$ cat config.mk
export PLATFORM = ihp-sg13g2
export DESIGN_NAME = fetch_unit
export DESIGN_NICKNAME = d
export VERILOG_FILES = /design/src/rtl/fetch_unit.sv
export SDC_FILE = /design/constraint.sdc
export NUM_CORES = 1
export LEC_CHECK = 0
export BUFFER_PORTS_ARGS = -buffer_cell sg13g2_buf_2
export CAP_MARGIN = 20
export CORE_MARGIN = 24
export CORE_UTILIZATION = 40
export CTS_BUF_LIST = sg13g2_buf_4
export CTS_CLUSTER_SIZE = 8
export DETAILED_ROUTE_END_ITERATION = 7
export PLACE_DENSITY_LB_ADDON = 0.25
export SETUP_SLACK_MARGIN = 0.5
export SYNTH_ARGS = -nofsm -noshare
export SYNTH_HDL_FRONTEND = slang
export SYNTH_SLANG_ARGS = --single-unit
$ cat constraint.sdc
create_clock -name raw_clk -period 1.45 [get_ports raw_clk]
set_clock_uncertainty 0.2 [all_clocks]
set_input_delay 0.0725 -clock raw_clk [delete_from_list [all_inputs] [get_ports raw_clk]]
set_output_delay 0.0725 -clock raw_clk [all_outputs]
set_load 0.005 [all_outputs]
$ cat src/rtl/fetch_unit.sv
// Instruction fetch stage: walks the program ROM byte by byte, decodes 6502 instruction
// length from the opcode and presents opcode + operand bytes over a valid/ready handshake.
module fetch_unit #(
  parameter int unsigned            ADDR_WIDTH = 6,
  parameter logic [ADDR_WIDTH-1:0]  RESET_PC   = '0
) (
  input  logic                  raw_clk,
  input  logic                  reset_n,
  output logic [ADDR_WIDTH-1:0] rom_address,
  input  logic [7:0]            rom_data,
  input  logic                  jump,
  input  logic [ADDR_WIDTH-1:0] jump_address,
  output logic                  insn_valid,
  input  logic                  insn_ready,
  output logic [7:0]            opcode,
  output logic [15:0]           operand,
  output logic [1:0]            insn_length,
  output logic [ADDR_WIDTH-1:0] insn_pc
);

  typedef enum logic [1:0] {
    READ    = 2'd0,
    CAPTURE = 2'd1,
    VALID   = 2'd2
  } state_t;

  state_t                state;
  logic [ADDR_WIDTH-1:0] pc;
  logic [1:0]            k;
  logic [1:0]            len_now;
  logic [1:0]            cur_len;
  logic                  last_byte;

  function automatic logic [1:0] decode_length(input logic [7:0] op);
    logic [2:0] bbb;
    logic [1:0] cc;
    logic [1:0] len;
    bbb = op[4:2];
    cc  = op[1:0];
    if (op == 8'h20 || bbb == 3'b011 || bbb == 3'b111 || (cc == 2'b01 && bbb == 3'b110))
      len = 2'd3;
    else if (op == 8'h00 || op == 8'h40 || op == 8'h60 ||
             (cc != 2'b01 && (bbb == 3'b010 || bbb == 3'b110)) || cc == 2'b11)
      len = 2'd1;
    else
      len = 2'd2;
    return len;
  endfunction

  assign rom_address = pc;

  // The opcode byte decides the length in the same cycle it is captured, so the
  // end-of-instruction test uses the fresh decode for slot 0 and the stored length after.
  always_comb begin
    len_now   = decode_length(rom_data);
    cur_len   = (k == 2'd0) ? len_now : insn_length;
    last_byte = (k == cur_len - 2'd1);
  end

  always_ff @(posedge raw_clk or negedge reset_n) begin
    if (!reset_n) begin
      state       <= READ;
      pc          <= RESET_PC;
      k           <= '0;
      insn_valid  <= 1'b0;
      opcode      <= '0;
      operand     <= '0;
      insn_length <= '0;
      insn_pc     <= '0;
    end else if (jump) begin
      state      <= READ;
      pc         <= jump_address;
      k          <= '0;
      insn_valid <= 1'b0;
    end else begin
      case (state)
        READ: state <= CAPTURE;
        CAPTURE: begin
          pc <= pc + ADDR_WIDTH'(1);
          case (k)
            2'd0: begin
              opcode      <= rom_data;
              insn_pc     <= pc;
              insn_length <= len_now;
              operand     <= '0;
            end
            2'd1:    operand[7:0]  <= rom_data;
            default: operand[15:8] <= rom_data;
          endcase
          if (last_byte) begin
            state      <= VALID;
            insn_valid <= 1'b1;
          end else begin
            state <= READ;
            k     <= k + 2'd1;
          end
        end
        VALID: begin
          if (insn_ready) begin
            state      <= READ;
            k          <= '0;
            insn_valid <= 1'b0;
          end
        end
        default: state <= READ;
      endcase
    end
  end

endmodule
# Word-level counts from Yosys, hierarchy flattened
# Index checks and enable logic that the tools add are counted.
# word_totals
ff_bits	43
in_bits	18
out_inout_bits	39
word_cells	71
# classes
n_addsub	3
eq_ne	17
mux	18
n_bitwise	2
reduce_logical	22
# ops
op	n
one-hot mux 8 bit (2 select lines)	2
equality test 8 x 7 -> 1 bit, second input constant	2
2-to-1 mux 2 bit	8
AND reduction 3 bit	5
2-to-1 mux 6 bit	2
!= test 3 bit, second input constant	3
equality test 8 x 6 -> 1 bit, second input constant	1
logical NOT 8 bit	1
logical OR 1 bit	8
adder 6 x 1 -> 6 bit, second input constant	1
equality test 2 x 1 -> 1 bit, second input constant	3
equality test 3 x 2 -> 1 bit, second input constant	2
equality test 3 bit, second input constant	2
one-hot mux 2 bit (3 select lines)	1
equality test 2 bit, second input constant	2
logical NOT 2 bit	2
one-hot mux 2 bit (2 select lines)	1
nonzero test 2 bit	2
2-to-1 mux 1 bit	3
nonzero test 3 bit	1
adder 2 x 1 -> 2 bit, second input constant	1
equality test 2 bit	1
logical AND 1 bit	2
!= test 2 x 1 -> 1 bit, second input constant	1
other kinds (4)	5

# Logic depth before layout (Yosys ltp)
# Gate-level depths: netlist (run 1).
# depth
depth_word	13
ltp_mapped	9

# Worst setup path before layout (run 1)
# OpenSTA, ideal clock, no wires.
# synth_path
kind	flip-flop to flip-flop
from	reg state[0]
to	reg pc[5], in the netlist rom_address[5]
setup_ns	0.128
t_arrival_ns	0.890
t_required_ns	1.122
slack_ns	0.232
path_stages_with_launch	6
n_path_buf	0
period_less_slack_ns	1.218
path_cell_list	dfrbpq_1 -> nor2b_2 -> and3_1 -> nand4_1 -> xor2_1 -> o21ai_1
# synth_via
elab_chain_len	2
# synth_lines
element	line_no	text
start, declared	27	state_t state;
start signal, assigned	62	state <= READ;
start signal, assigned	71	state <= READ;
start signal, assigned	77	READ: state <= CAPTURE;
equality test 2 x 1 -> 1 bit	76	case (state)
nonzero test 2 bit (no source line)	n/a	
end signal, assigned	72	pc <= jump_address;
end signal, assigned	79	pc <= pc + ADDR_WIDTH'(1);
end, declared	28	logic [ADDR_WIDTH-1:0] pc;
# Every way passes these cells.
# A chain may end at the register's enable or synchronous reset.

# Worst setup path after layout (run 1)
# layout_path
from	reg k[1]
to	reg k[0]
# layout_via
elab_chain_len	6
# layout_lines
element	line_no	text
start, declared	29	logic [1:0] k;
start signal, assigned	95	k <= k + 2'd1;
logical NOT 2 bit	56	cur_len = (k == 2'd0) ? len_now : insn_length;
2-to-1 mux 2 bit	n/a	
subtractor 2 x 1 -> 2 bit	57	last_byte = (k == cur_len - 2'd1);
equality test 2 bit (*)	57	
!= test 3 bit (no source line) (*)	n/a	
AND reduction 3 bit (no source line) (*)	n/a	
# Every way passes the cells marked *; elsewhere a longest branch is shown, timed or not.

==> impl_results.md, run 1 <==
- Post-synth top cells: 43 x dfrbpq_1, 28 x nand2_1, 17 x o21ai_1
- R2R cell count: 5
- Status: complete, but fails checks
- Part of the power in registers: about two thirds
- Crit Reg-Reg Endpoint: k[0]
- Root buffer cell: buf_4
- Tapcells inserted: 0
- Initial Utilization: 41.8%
- Crit-path max FO: 5
- Nets: about 320
- Critical Path Source Type: register
- Post-synth cell types: 30
- Synth Register Bits: 43
- Final Power: around 3.1 mW
- Vias post-DR: 1641
- Failing checks: negative hold slack
- Pin count of the biggest net entering global routing: 9
- Global placement routability congestion: 0.501
- Cell total after placement: approximately 250
- Rel. slew slack: 90.3%
- HPWL Detailed: 5.56 mm
- Mapped Area: 3570 sq um
- Reg2reg start: k[1]
- Synth Warn #: 1
- DRC viols: 0
- Worst-Margin Slew: 0.243 ns
- Core Util, Final: 57.2%
- WL final: 8.02 mm
- TritonCTS Buffers: 9
- Post-Layout Cell Count: 302
- Internal power: 2.50 mW
- Clk pwr share: 16.5%
- Initial DRC Count: 121
- WP data arrival: 1.09 ns
- Crit share post-route: 82.8%
- Net Sw Frac: between 10% and 20%
- GR peak layer: Metal2
- Hold EP: insn_length[0]
- Final Max Slew Viols: 0
- Routed wire length per instance: 26.6 um
- Area leader, netlist: dfrbpq_1
- CTS tree: built
- First-pass GRT wire length: about 12 mm
- Initial antenna violation count: 0
- Comb pwr share: 18.6%
- DIE HEIGHT: 142 um
- Min-delay src: rom_data[3]
- Max incr delay on CP: ~0.21 ns
- CP Cell Sequence: xor2_1, a22oi_1, nand3b_1, a21o_1, a221oi_1
- Syn_area_per_cell: 19.6 sq um
- Clk buf depth: 2
- Hold Path Class: primary input to register
- Flop2flop setup slack: 0.25 ns
- Net Count, Synth: 200
- Final hold vios: 1
- Vias in the first global route: 1687
- Cell with the most instances after synthesis: dfrbpq_1
- Max Cap Viol: 0
- P_sw: 0.604 mW
- Final worst-path setup slack: between 0.2 and 0.25 ns
- Critical Path End Type: register
- Max-fanout violation count: 0
- Power Density: 636 nW/um^2
- Core ar.: 8530 sq um
- Number of diodes: 0
- Worst Path Required: between 1 and 1.5 ns
- Vias/cell: 5.43
- Synth area leaders: dfrbpq_1 59%, mux2_1 7.6%, nand2_1 5.7%
- Io pins: 57
- Worst-case vdd ir drop: 7.95 mV
- Post-synth top flop: dfrbpq_1
- First-pass DRT Iterations: 4
- Final min period: around 1.2 ns
- CP delay by family, top: compound AO/OA/AOI/OAI gates
- Antenna viol nets, final: 0
- Crit path max-delay cell type: dfrbpq_2
- WS Path Type: register to register
- Metal4 Use GR: 0%
- WP buf/inv: 0
- Final setup violation count: 0
- Lkg Pwr: 260 nW
- Hold Slack: -0.0277 ns
- Yosys top cell area share: between 50% and 60%
- Worst-skew pair later-pin latency: 0.23 ns
- Port Buf Inserts: 56
- Syn Inst Count: between 150 and 200
- Unrepaired setup endpoints after global routing: true
- Worst hold stages: 5
- Clk sinks: 43
- Die W: 142 um
- Global route total overflow: 0
- GR Util Metal3: between 8 and 9%
- Layout area overhead: 36.8%
- Critical path depth: 5
- Clock Pin Slew Worst Setup and Hold Paths: 0.05 ns
- Total GRT Usage: under 10%
- Share of cells above drive strength 1: approximately 32%
- Pre-CTS setup slack: 0.150 ns
- Setup tns final: 0 ns
- Hold_buf cts: 18
- # rows: 24
- Post-synthesis sequential area ratio: 59.0%
- Metal2 usage: 13.6%
- F_max: 833 MHz
- Die footprint: 20300 sq um
- H-tree depth: 3
-- per-stage QoR --
step                area (sq um)  hold slack, ns
floorplan                   3600         -0.0319
global placement            4090          0.0387
detailed placement          4090          0.0378
CTS                         4830         -0.0259
global route                4880         -0.0162
finish                      4880         -0.0277
-- how the worst max path moves through the flow --
stage          slack [ns]  startpoint         end
6_report             0.25        k[1]        k[0]
4_1_cts              0.26        k[1]        k[0]
3_3_place_gp         0.22    state[1]  insn_pc[3]
3_5_place_dp         0.15    state[1]  insn_pc[2]
2_1_floorplan        0.29    state[1]  insn_pc[2]
5_1_grt              0.20        k[1]        k[0]
-- what timing repair did --
action                                  4_1_cts  5_1_grt
gates resized for setup                      28       10
endpoints found under the setup margin       41       64
pin swaps                                    13        9
hold endpoints to repair                     44        1
setup buffers                                18        4
gates cloned                                  0        0
-- worst reg2reg max path: stages (launching register included) --
cell	delay [ns]
dfrbpq_2	0.21
xor2_1	0.11
a22oi_1	0.15
nand3b_1	0.12
a21o_1	0.12
a221oi_1	0.15
-- layout make-up --
cell class              count  area [sq um]
fillers                   469          3650
flip-flops and latches     43          2120
multi-input cells         116          1260
repair buffers            114          1260
clock buffers               9           131
inverters                  13          72.6
clock inverters             7          38.1
-- layer usage --
metal   vias to the layer above  wire (um)
Metal1                      892          -
Metal2                      714       4120
Metal3                       35       3680
Metal4                        0        219
Metal5                        -          0
-- cells in the final DEF, fill, tap and decap left out, drive strengths merged --
cell type	count
mux2	15
a21o	1
nor2b	5
dlygate4sd3	16
xnor2	2
nand4	1
nor3	2
and4	1
dfrbpq	43
dlygate4sd2	2
o21ai	17
and2	2
xor2	5
nand3	3
nor4	2
nand2	28
nand2b	3
nand3b	3
inv	20
buf	105
or3	1
nor2	7
and3	2
a21oi	4
a221oi	2
a22oi	10
-- flip-flops by register name (all words and copies together) (netlist names) --
register	count
k	2
opcode	8
operand	16
state	2
insn_pc	6
rom_address	6
insn_length	2
insn_valid	1
-- kinds of logic after synthesis --
| family | after synthesis | synth area share, % |
|---|---|---|
| XOR/XNOR | 7 | 2.85 |
| flip-flops | 43 | 59.0 |
| buffers and inverters | 23 | 6.25 |
| AO/OA/AOI/OAI | 34 | 9.55 |
| AND/OR/NAND/NOR | 60 | 14.7 |
| multiplexers | 15 | 7.63 |
-- power by group through the flow --
stage	sequential (mW)	clock, mW	combinational, mW
3_3_place_gp	2.03	0	0.480
4_1_cts	2.01	0.525	0.576
3_5_place_dp	2.03	0	0.490
6_report	2.01	0.513	0.578
2_1_floorplan	2.01	0	0.237
5_1_grt	2.03	0.573	0.633
(Power assumes the default switching activity.)
==> inputs of run 2 (changes only) <==
Settings changed: ABC_AREA from default to 1.
Clock period 1.45 ns to 1.2 ns, I/O delays scaled along.
==> run 2 against run 1 <==
  * The flow still finishes with violations (negative hold slack)
  * Highest routed layer unchanged
  * Clock-buffer cell count is the same
  * Utilization grew 5.7 points
  * Wire length grew 7.8%
  * Sequential cell count is the same
  * Synthesized area grew 3.1%
  * Cell count grew 30%
  * Cell area grew 12%
  * Die area grew 2.0%
==> impl_results.md, run 2 <==
- Status: complete, but fails checks (unchanged)
- Failing checks: negative hold slack (unchanged)
- Clk buf depth: 2 (unchanged)
- Post-synth top cells: 47 x nand2_1, 43 x dfrbpq_1, 36 x o21ai_1 (was 43 x dfrbpq_1, 28 x nand2_1, 17 x o21ai_1)
- Pin count of the biggest net entering global routing: 9 (unchanged)
- Die W: 144 um (was 142 um)
- Post-synth top flop: dfrbpq_1 (unchanged)
- Number of diodes: 0 (unchanged)
- Comb pwr share: 35.6% (was 18.6%)
- Wl on Metal2: 4.97 mm (was 4.12 mm)
- Post-synth cell types: 24 (was 30)
- Final min period: 1.18 ns (was 1.20 ns)
- Max FFs per register: 16 (unchanged)
- Synth area leaders: dfrbpq_1 57%, nand2_1 9.3%, o21ai_1 8.9% (was dfrbpq_1 59%, mux2_1 7.6%, nand2_1 5.7%)
- Worst-Margin Slew: 0.217 ns (was 0.243 ns)
- Clock Pin Slew Worst Setup and Hold Paths: 0.05 ns (about the same)
- Io pins: 57 (unchanged)
- Global route total overflow: 0 (unchanged)
- Worst setup path start: state[0] (was k[1])
- # rows: 24 (unchanged)
- Regs by FF count: operand x16, opcode x8 (unchanged)
- Clk pwr share: 11.3% (was 16.5%)
- GR peak layer: Metal2 (unchanged)
- Routed wl Metal4: 225 um (was 219 um)
- Clk sinks: 43 (unchanged)
- Reg2reg start: state[0] (was k[1])
- Rel. slew slack: 91.4% (was 90.3%)
- Post-synthesis sequential area ratio: 57.3% (was 59.0%)
- Core ar.: 8670 sq um (was 8530 sq um)
- Worst hold stages: 2 (was 5)
- F_max: 847 MHz (was 833 MHz)
- First-pass GRT wire length: 13.2 mm (was 11.8 mm)
- Internal power: 4.21 mW (was 2.50 mW)
- Worst Path Required: 1.09 ns (was 1.34 ns)
- Worst-case vdd ir drop: 10.1 mV (was 7.95 mV)
- Worst-skew pair later-pin latency: 0.23 ns (about the same)
- Crit share post-route: 98.3% (was 82.8%)
- Net Sw Frac: 25.6% (was 19.4%)
- GR Util Metal3: 8.72% (was 8.57%)
- Core Util, Final: 62.9% (was 57.2%)
- Layout area overhead: 48.2% (was 36.8%)
- Mapped Area: 3680 sq um (was 3570 sq um)
- Crit-path max FO: 5 (unchanged)
- Vias/cell: 5.06 (was 5.43)
- Routed wire length per instance: 22.0 um (was 26.6 um)
- Unrepaired setup endpoints after global routing: true (unchanged)
- Port Buf Inserts: 56 (unchanged)
- Power Density: 1040 nW/um^2 (was 636 nW/um^2)
- Initial DRC Count: 102 (was 121)
- Final hold vios: 41 (was 1)
- Global placement routability congestion: 0.478 (was 0.501)
- Final worst-path setup slack: 0.0199 ns (was 0.249 ns)
- HPWL Detailed: 6.13 mm (was 5.56 mm)
- Initial antenna violation count: 0 (unchanged)
- Nets: 407 (was 315)
- Max-fanout violation count: 0 (unchanged)
- Final setup violation count: 0 (unchanged)
- Critical Path End Type: register (unchanged)
- Commonest non-fill, non-tap cells in the layout: 80 x buf_1, 57 x buf_2, 36 x o21ai_1 (was 63 x buf_2, 38 x dfrbpq_1, 26 x nand2_1)
- Area leader, netlist: dfrbpq_1 (unchanged)
- Metal2 usage: 15.4% (was 13.6%)
- Die footprint: 20700 sq um (was 20300 sq um)
- DIE HEIGHT: 144 um (was 142 um)
- Vias in the first global route: 2117 (was 1687)
- Hold Slack: -0.210 ns (was -0.0277 ns)
- Hold_buf cts: 2 (was 18)
- WP data arrival: 1.07 ns (was 1.09 ns)
- Critical Path Source Type: register (unchanged)
- Cell with the most instances after synthesis: nand2_1 (was dfrbpq_1)
- Vias post-DR: 1993 (was 1641)
- CTS tree: built (unchanged)
- Final Max Slew Viols: 0 (unchanged)
- Yosys top cell area share: 57.3% (was 59.0%)
- Net Count, Synth: 245 (was 200)
- P_sw: 1.45 mW (was 0.604 mW)
- H-tree depth: 3 (unchanged)
- Total GRT Usage: 5.83% (was 5.40%)
- Share of cells above drive strength 1: 36.5% (was 32.1%)
- Design area: 5450 sq um (was 4880 sq um)
- Part of the power in registers: 53.1% (was 64.9%)
- Hold Path Class: primary input to register (unchanged)
- Most common cell after layout, fill and taps aside: buf_1 (was buf_2)
- Syn_area_per_cell: 16.2 sq um (was 19.6 sq um)
- Antenna viol nets, final: 0 (unchanged)
- Tapcells inserted: 0 (unchanged)
- # fillers: 469 (unchanged)
- Synth Register Bits: 43 (unchanged)
- Most flops, register: operand (unchanged)
- Synth Warn #: 1 (unchanged)
- Pre-CTS setup slack: -0.0555 ns (was 0.150 ns)
- WS Path Type: register to register (unchanged)
- Lkg Pwr: 236 nW (was 260 nW)
- DRC viols: 0 (unchanged)
- Max Cap Viol: 0 (unchanged)
- Metal3 routed WL: 3.45 mm (was 3.68 mm)
- TritonCTS Buffers: 9 (unchanged)
- Placed instance area: 4530 sq um (was 4090 sq um)
- Initial Utilization: 42.4% (was 41.8%)
- Metal4 Use GR: 0% (unchanged)
- Min-delay src: jump (was rom_data[3])
- R2R cell count: 8 (was 5)
- Syn Inst Count: 227 (was 182)
- Root buffer cell: buf_4 (unchanged)
- First-pass DRT Iterations: 4 (unchanged)
- WL final: 8.65 mm (was 8.02 mm)
[run 2: cell types whose count changed after synthesis, sizes merged, moves of 4 or more]
cell   previous run  this run
xor2              5         0
mux2             15         3
o21ai            17        36
nor2              7        14
buf              10         6
a22oi            10         5
nand2            28        56
inv              13        30
nand3             3        15
[run 2: power by group through the flow]
stage | logic (mW) | registers, mW | clock network [mW]
6_report | 2.02 | 3.00 | 0.638
3_3_place_gp | 1.40 | 3.03 | 0
3_5_place_dp | 1.41 | 3.04 | 0
4_1_cts | 1.83 | 2.98 | 0.655
5_1_grt | 2.25 | 3.05 | 0.732
2_1_floorplan | 0.756 | 3.00 | 0
[run 2: cells by family (layout without fill, tap and decap cells)]
kind of cell | Yosys count | after routing | share of synthesized area (%)
buf+inv | 36 | 203 | 6.56
xor+xnor | 2 | 2 | 0.789
simple gates | 96 | 96 | 21.9
mux | 3 | 3 | 1.53
compound gates | 47 | 47 | 12.0
flops | 43 | 43 | 57.3
[run 2: through the flow]
| step | cells | power (mW) | setup TNS [ns] |
|---|---|---|---|
| floorplan | 227 | 3.76 | 0 |
| global placement | 315 | 4.43 | -0.0318 |
| detailed placement | 315 | 4.45 | -0.164 |
| CTS | 377 | 5.47 | 0 |
| global route | 394 | 6.03 | -1.05 |
| finish | 394 | 5.66 | 0 |
[run 2: what timing repair did]
action                     CTS  global route
setup endpoints to repair   81            81
hold endpoints to repair    44            42
pin swaps                    4             6
gates resized for setup     29            16
setup buffers               44            17
[run 2: cell type report]
class | count | area (sq um) | area share, %
flip-flops and latches | 43 | 2140 | 39.2
repair buffers | 157 | 1550 | 28.5
multi-input cells | 148 | 1410 | 25.8
inverters | 30 | 187 | 3.43
clock buffers | 9 | 131 | 2.40
clock inverters | 7 | 38.1 | 0.699
[run 2: critical path: stages (launching register included)]
cell and delay [ns]:
dfrbpq_2 0.20, inv_2 0.03, nor2_2 0.07, inv_2 0.04
nor2_2 0.13, nand2_2 0.11, buf_8 0.11, buf_8 0.07
o21ai_1 0.09
[run 2: final timing paths]
kind                              to  slack, ns
max                        opcode[4]       0.02
min                         state[0]      -0.21
max reg2reg                opcode[4]       0.02
min reg2reg                 state[0]       0.07
max in group asynchronous  opcode[6]       0.58
min in group asynchronous   state[0]      -0.12
[run 2: metal layers]
metal	vias to the layer above	share of wire, %
Metal3	44	40
Metal4	0	2.6
Metal2	851	57
Metal1	1098	-
Metal5	-	0
==> inputs of run 3 (changes only) <==
Settings changed: REMOVE_ABC_BUFFERS from default to 1.
==> run 3 against run 2 <==
  * The flow still finishes with violations (negative hold slack)
  * Clock power shrank 2%
  * Worst hold slack gained 0.035 ns
  * Cell count grew 1.3%
  * Sequential share of layout area shrank 1.7 points
  * Power grew 3.4%
  * Clock-buffer cell count is the same
  * Critical path depth grew 1
  * Sequential cell count is the same
  * Sequential power is essentially flat
  * Cell area grew 4.3%
  * Highest routed layer unchanged
  * Fmax shrank 1.3%
  * Worst setup slack lost 0.016 ns
  * Critical endpoint is now k[0]
==> impl_results.md, run 3 (synthesis gave the netlist of run 2 again) <==
- Status: complete, but fails checks (unchanged)
- Failing checks: negative hold slack (unchanged)
- Hold Path Class: primary input to register (unchanged)
- Worst hold stages: 3 (was 2)
- Max FFs per register: 16 (unchanged)
- Unrepaired setup endpoints after global routing: true (unchanged)
- DRC viols: 0 (unchanged)
- Lkg Pwr: 232 nW (was 236 nW)
- Final setup violation count: 0 (unchanged)
- Crit share post-route: 99.6% (was 98.3%)
- Io pins: 57 (unchanged)
- WL final: 9.33 mm (was 8.65 mm)
- Crit Reg-Reg Endpoint: k[0] (was opcode[4])
- WP data arrival: 1.12 ns (was 1.07 ns)
- Design area: 5680 sq um (was 5450 sq um)
- Initial antenna violation count: 0 (unchanged)
- Clk buf depth: 2 (unchanged)
- Worst-case vdd ir drop: 13.3 mV (was 10.1 mV)
- Global route total overflow: 0 (unchanged)
- Regs by FF count: operand x16, opcode x8 (unchanged)
- Worst-skew pair later-pin latency: 0.24 ns (was 0.23 ns)
- Hold Slack: -0.174 ns (was -0.210 ns)
- Pin count of the biggest net entering global routing: 9 (unchanged)
- Hold EP: operand[14] (was state[0])
- Most frequent CP cell: nand2_2
- # fillers: 437 (was 469)
- Initial Utilization: 42.4% (unchanged)
- Final Max Slew Viols: 0 (unchanged)
- H-tree depth: 3 (unchanged)
- Port Buf Inserts: 56 (unchanged)
- Initial DRC Count: 113 (was 102)
- Power Density: 1030 nW/um^2 (was 1040 nW/um^2)
- Critical Path Source Type: register (unchanged)
- Min-delay src: rom_data[6] (was jump)
- F_max: 836 MHz (was 847 MHz)
- Vias in the first global route: 2102 (was 2117)
- # rows: 24 (unchanged)
- CP Cell Sequence: buf_1, mux2_2, nand2b_2, nand2_2, nand2_2, nand2_2, nand2_2, nand2_2, nand2_1 (was inv_2, nor2_2, inv_2, nor2_2, nand2_2, buf_8, buf_8, o21ai_1)
- Share of cells above drive strength 1: 35.3% (was 36.5%)
- Routed wl Metal4: 117 um (was 225 um)
- Most common cell after layout, fill and taps aside: buf_1 (unchanged)
- Total GRT Usage: 6.06% (was 5.83%)
- Hold_buf cts: 3 (was 2)
- WS Path Type: register to register (unchanged)
- Number of diodes: 0 (unchanged)
- Max Cap Viol: 0 (unchanged)
- Max incr delay on CP: 0.21 ns (was 0.20 ns)
- First-pass DRT Iterations: 4 (unchanged)
- TritonCTS Buffers: 9 (unchanged)
- DIE HEIGHT: 144 um (unchanged)
- CP delay by family, top: simple AND/OR/NAND/NOR gates (unchanged)
- Vias post-DR: 2068 (was 1993)
- Rel. slew slack: 90.0% (was 91.4%)
- Most flops, register: operand (unchanged)
- Metal3 routed WL: 3.74 mm (was 3.45 mm)
- R2R cell count: 9 (was 8)
- Layout area overhead: 54.6% (was 48.2%)
- Tapcells inserted: 0 (unchanged)
- CTS tree: built (unchanged)
- Crit-path max FO: 5 (unchanged)
- Vias/cell: 5.18 (was 5.06)
- Clock Pin Slew Worst Setup and Hold Paths: 0.04 ns (was 0.05 ns)
- First-pass GRT wire length: 13.5 mm (was 13.2 mm)
- Commonest non-fill, non-tap cells in the layout: 82 x buf_1, 55 x buf_2, 39 x nand2_1 (was 80 x buf_1, 57 x buf_2, 36 x o21ai_1)
- Antenna viol nets, final: 0 (unchanged)
- Nets: 414 (was 407)
- Core ar.: 8670 sq um (unchanged)
- Flop2flop setup slack: 0.004 ns (was 0.02 ns)
- Max-fanout violation count: 0 (unchanged)
- Worst-Margin Slew: 0.251 ns (was 0.217 ns)
- Crit path max-delay cell type: dfrbpq_2 (unchanged)
- Critical Path End Type: register (unchanged)
- Final hold vios: 31 (was 41)
- Global placement routability congestion: 0.468 (was 0.478)
- Root buffer cell: buf_4 (unchanged)
- Worst Path Required: 1.12 ns (was 1.09 ns)
- Clk sinks: 43 (unchanged)
- Die W: 144 um (unchanged)
- HPWL Detailed: 6.12 mm (was 6.13 mm)
- Placed instance area: 4460 sq um (was 4530 sq um)
- Final min period: 1.20 ns (was 1.18 ns)
- Reg2reg start: k[1] (was state[0])
- WP buf/inv: 1 (was 4)
- Die footprint: 20700 sq um (unchanged)
- Wl on Metal2: 5.47 mm (was 4.97 mm)
- Routed wire length per instance: 23.4 um (was 22.0 um)
[run 3: metal layers]
layer | GRT usage [%] | part of all wire, % | up-vias
Metal2 | 16.0 | 59 | 928
Metal1 | - | - | 1112
Metal4 | 0 | 1.3 | 0
Metal3 | 9.04 | 40 | 28
Metal5 | 0 | 0 | -
[run 3: worst max-delay path by stage]
| stage | from | endpoint | slack [ns] | depth (start not counted) |
|---|---|---|---|---|
| 2_1_floorplan | state[0] | insn_pc[1] | -0.36 | 6 |
| 3_3_place_gp | rom_data[1] | k[0] | -0.02 | 14 |
| 3_5_place_dp | rom_data[2] | k[1] | -0.05 | 13 |
| 4_1_cts | state[0] | opcode[0] | 0.008 | 8 |
| 5_1_grt | k[0] | k[0] | -0.05 | 10 |
| 6_report | k[1] | k[0] | 0.004 | 9 |
[run 3: cell type report]
cell class / count / area [sq um] / area share (%)
Clock buffer: 9 / 131 / 2.30
Clock inverter: 5 / 27.2 / 0.479
Inverter: 30 / 187 / 3.29
Multi-Input combinational cell: 148 / 1390 / 24.5
Sequential cell: 43 / 2130 / 37.5
Timing Repair Buffer: 164 / 1820 / 32.0
[run 3: repair_timing]
item	in CTS	in global routing
endpoints found under the setup margin	81	87
resized for setup	29	45
pin swaps	13	22
setup buffers	46	18
endpoints found under the hold margin	40	30
[run 3: through the flow]
stage               util (%)  total power [mW]  setup TNS, ns  setup slack, ns  instances
finish                  65.6              5.85              0          0.00427        399
global route            65.6              6.21         -0.466          -0.0461        399
CTS                     59.7              5.40              0          0.00806        381
detailed placement      51.5              4.42         -0.116          -0.0466        318
global placement        51.5              4.40        -0.0604          -0.0248        318
floorplan                  -              3.62          -5.47           -0.365        221
[run 3: worst reg2reg max path: cells and delay by family (launching register included)]
kind	cells	stage delay (ns)
simple gates	7	0.45
flops	1	0.21
buf+inv	1	0.09
mux	1	0.15
[run 3: report_power, final]
part / switching, mW / total, mW / internal [mW]
Clock: 0.334 / 0.623 / 0.288
Sequential: 0.214 / 3.00 / 2.79
Combinational: 0.955 / 2.22 / 1.27
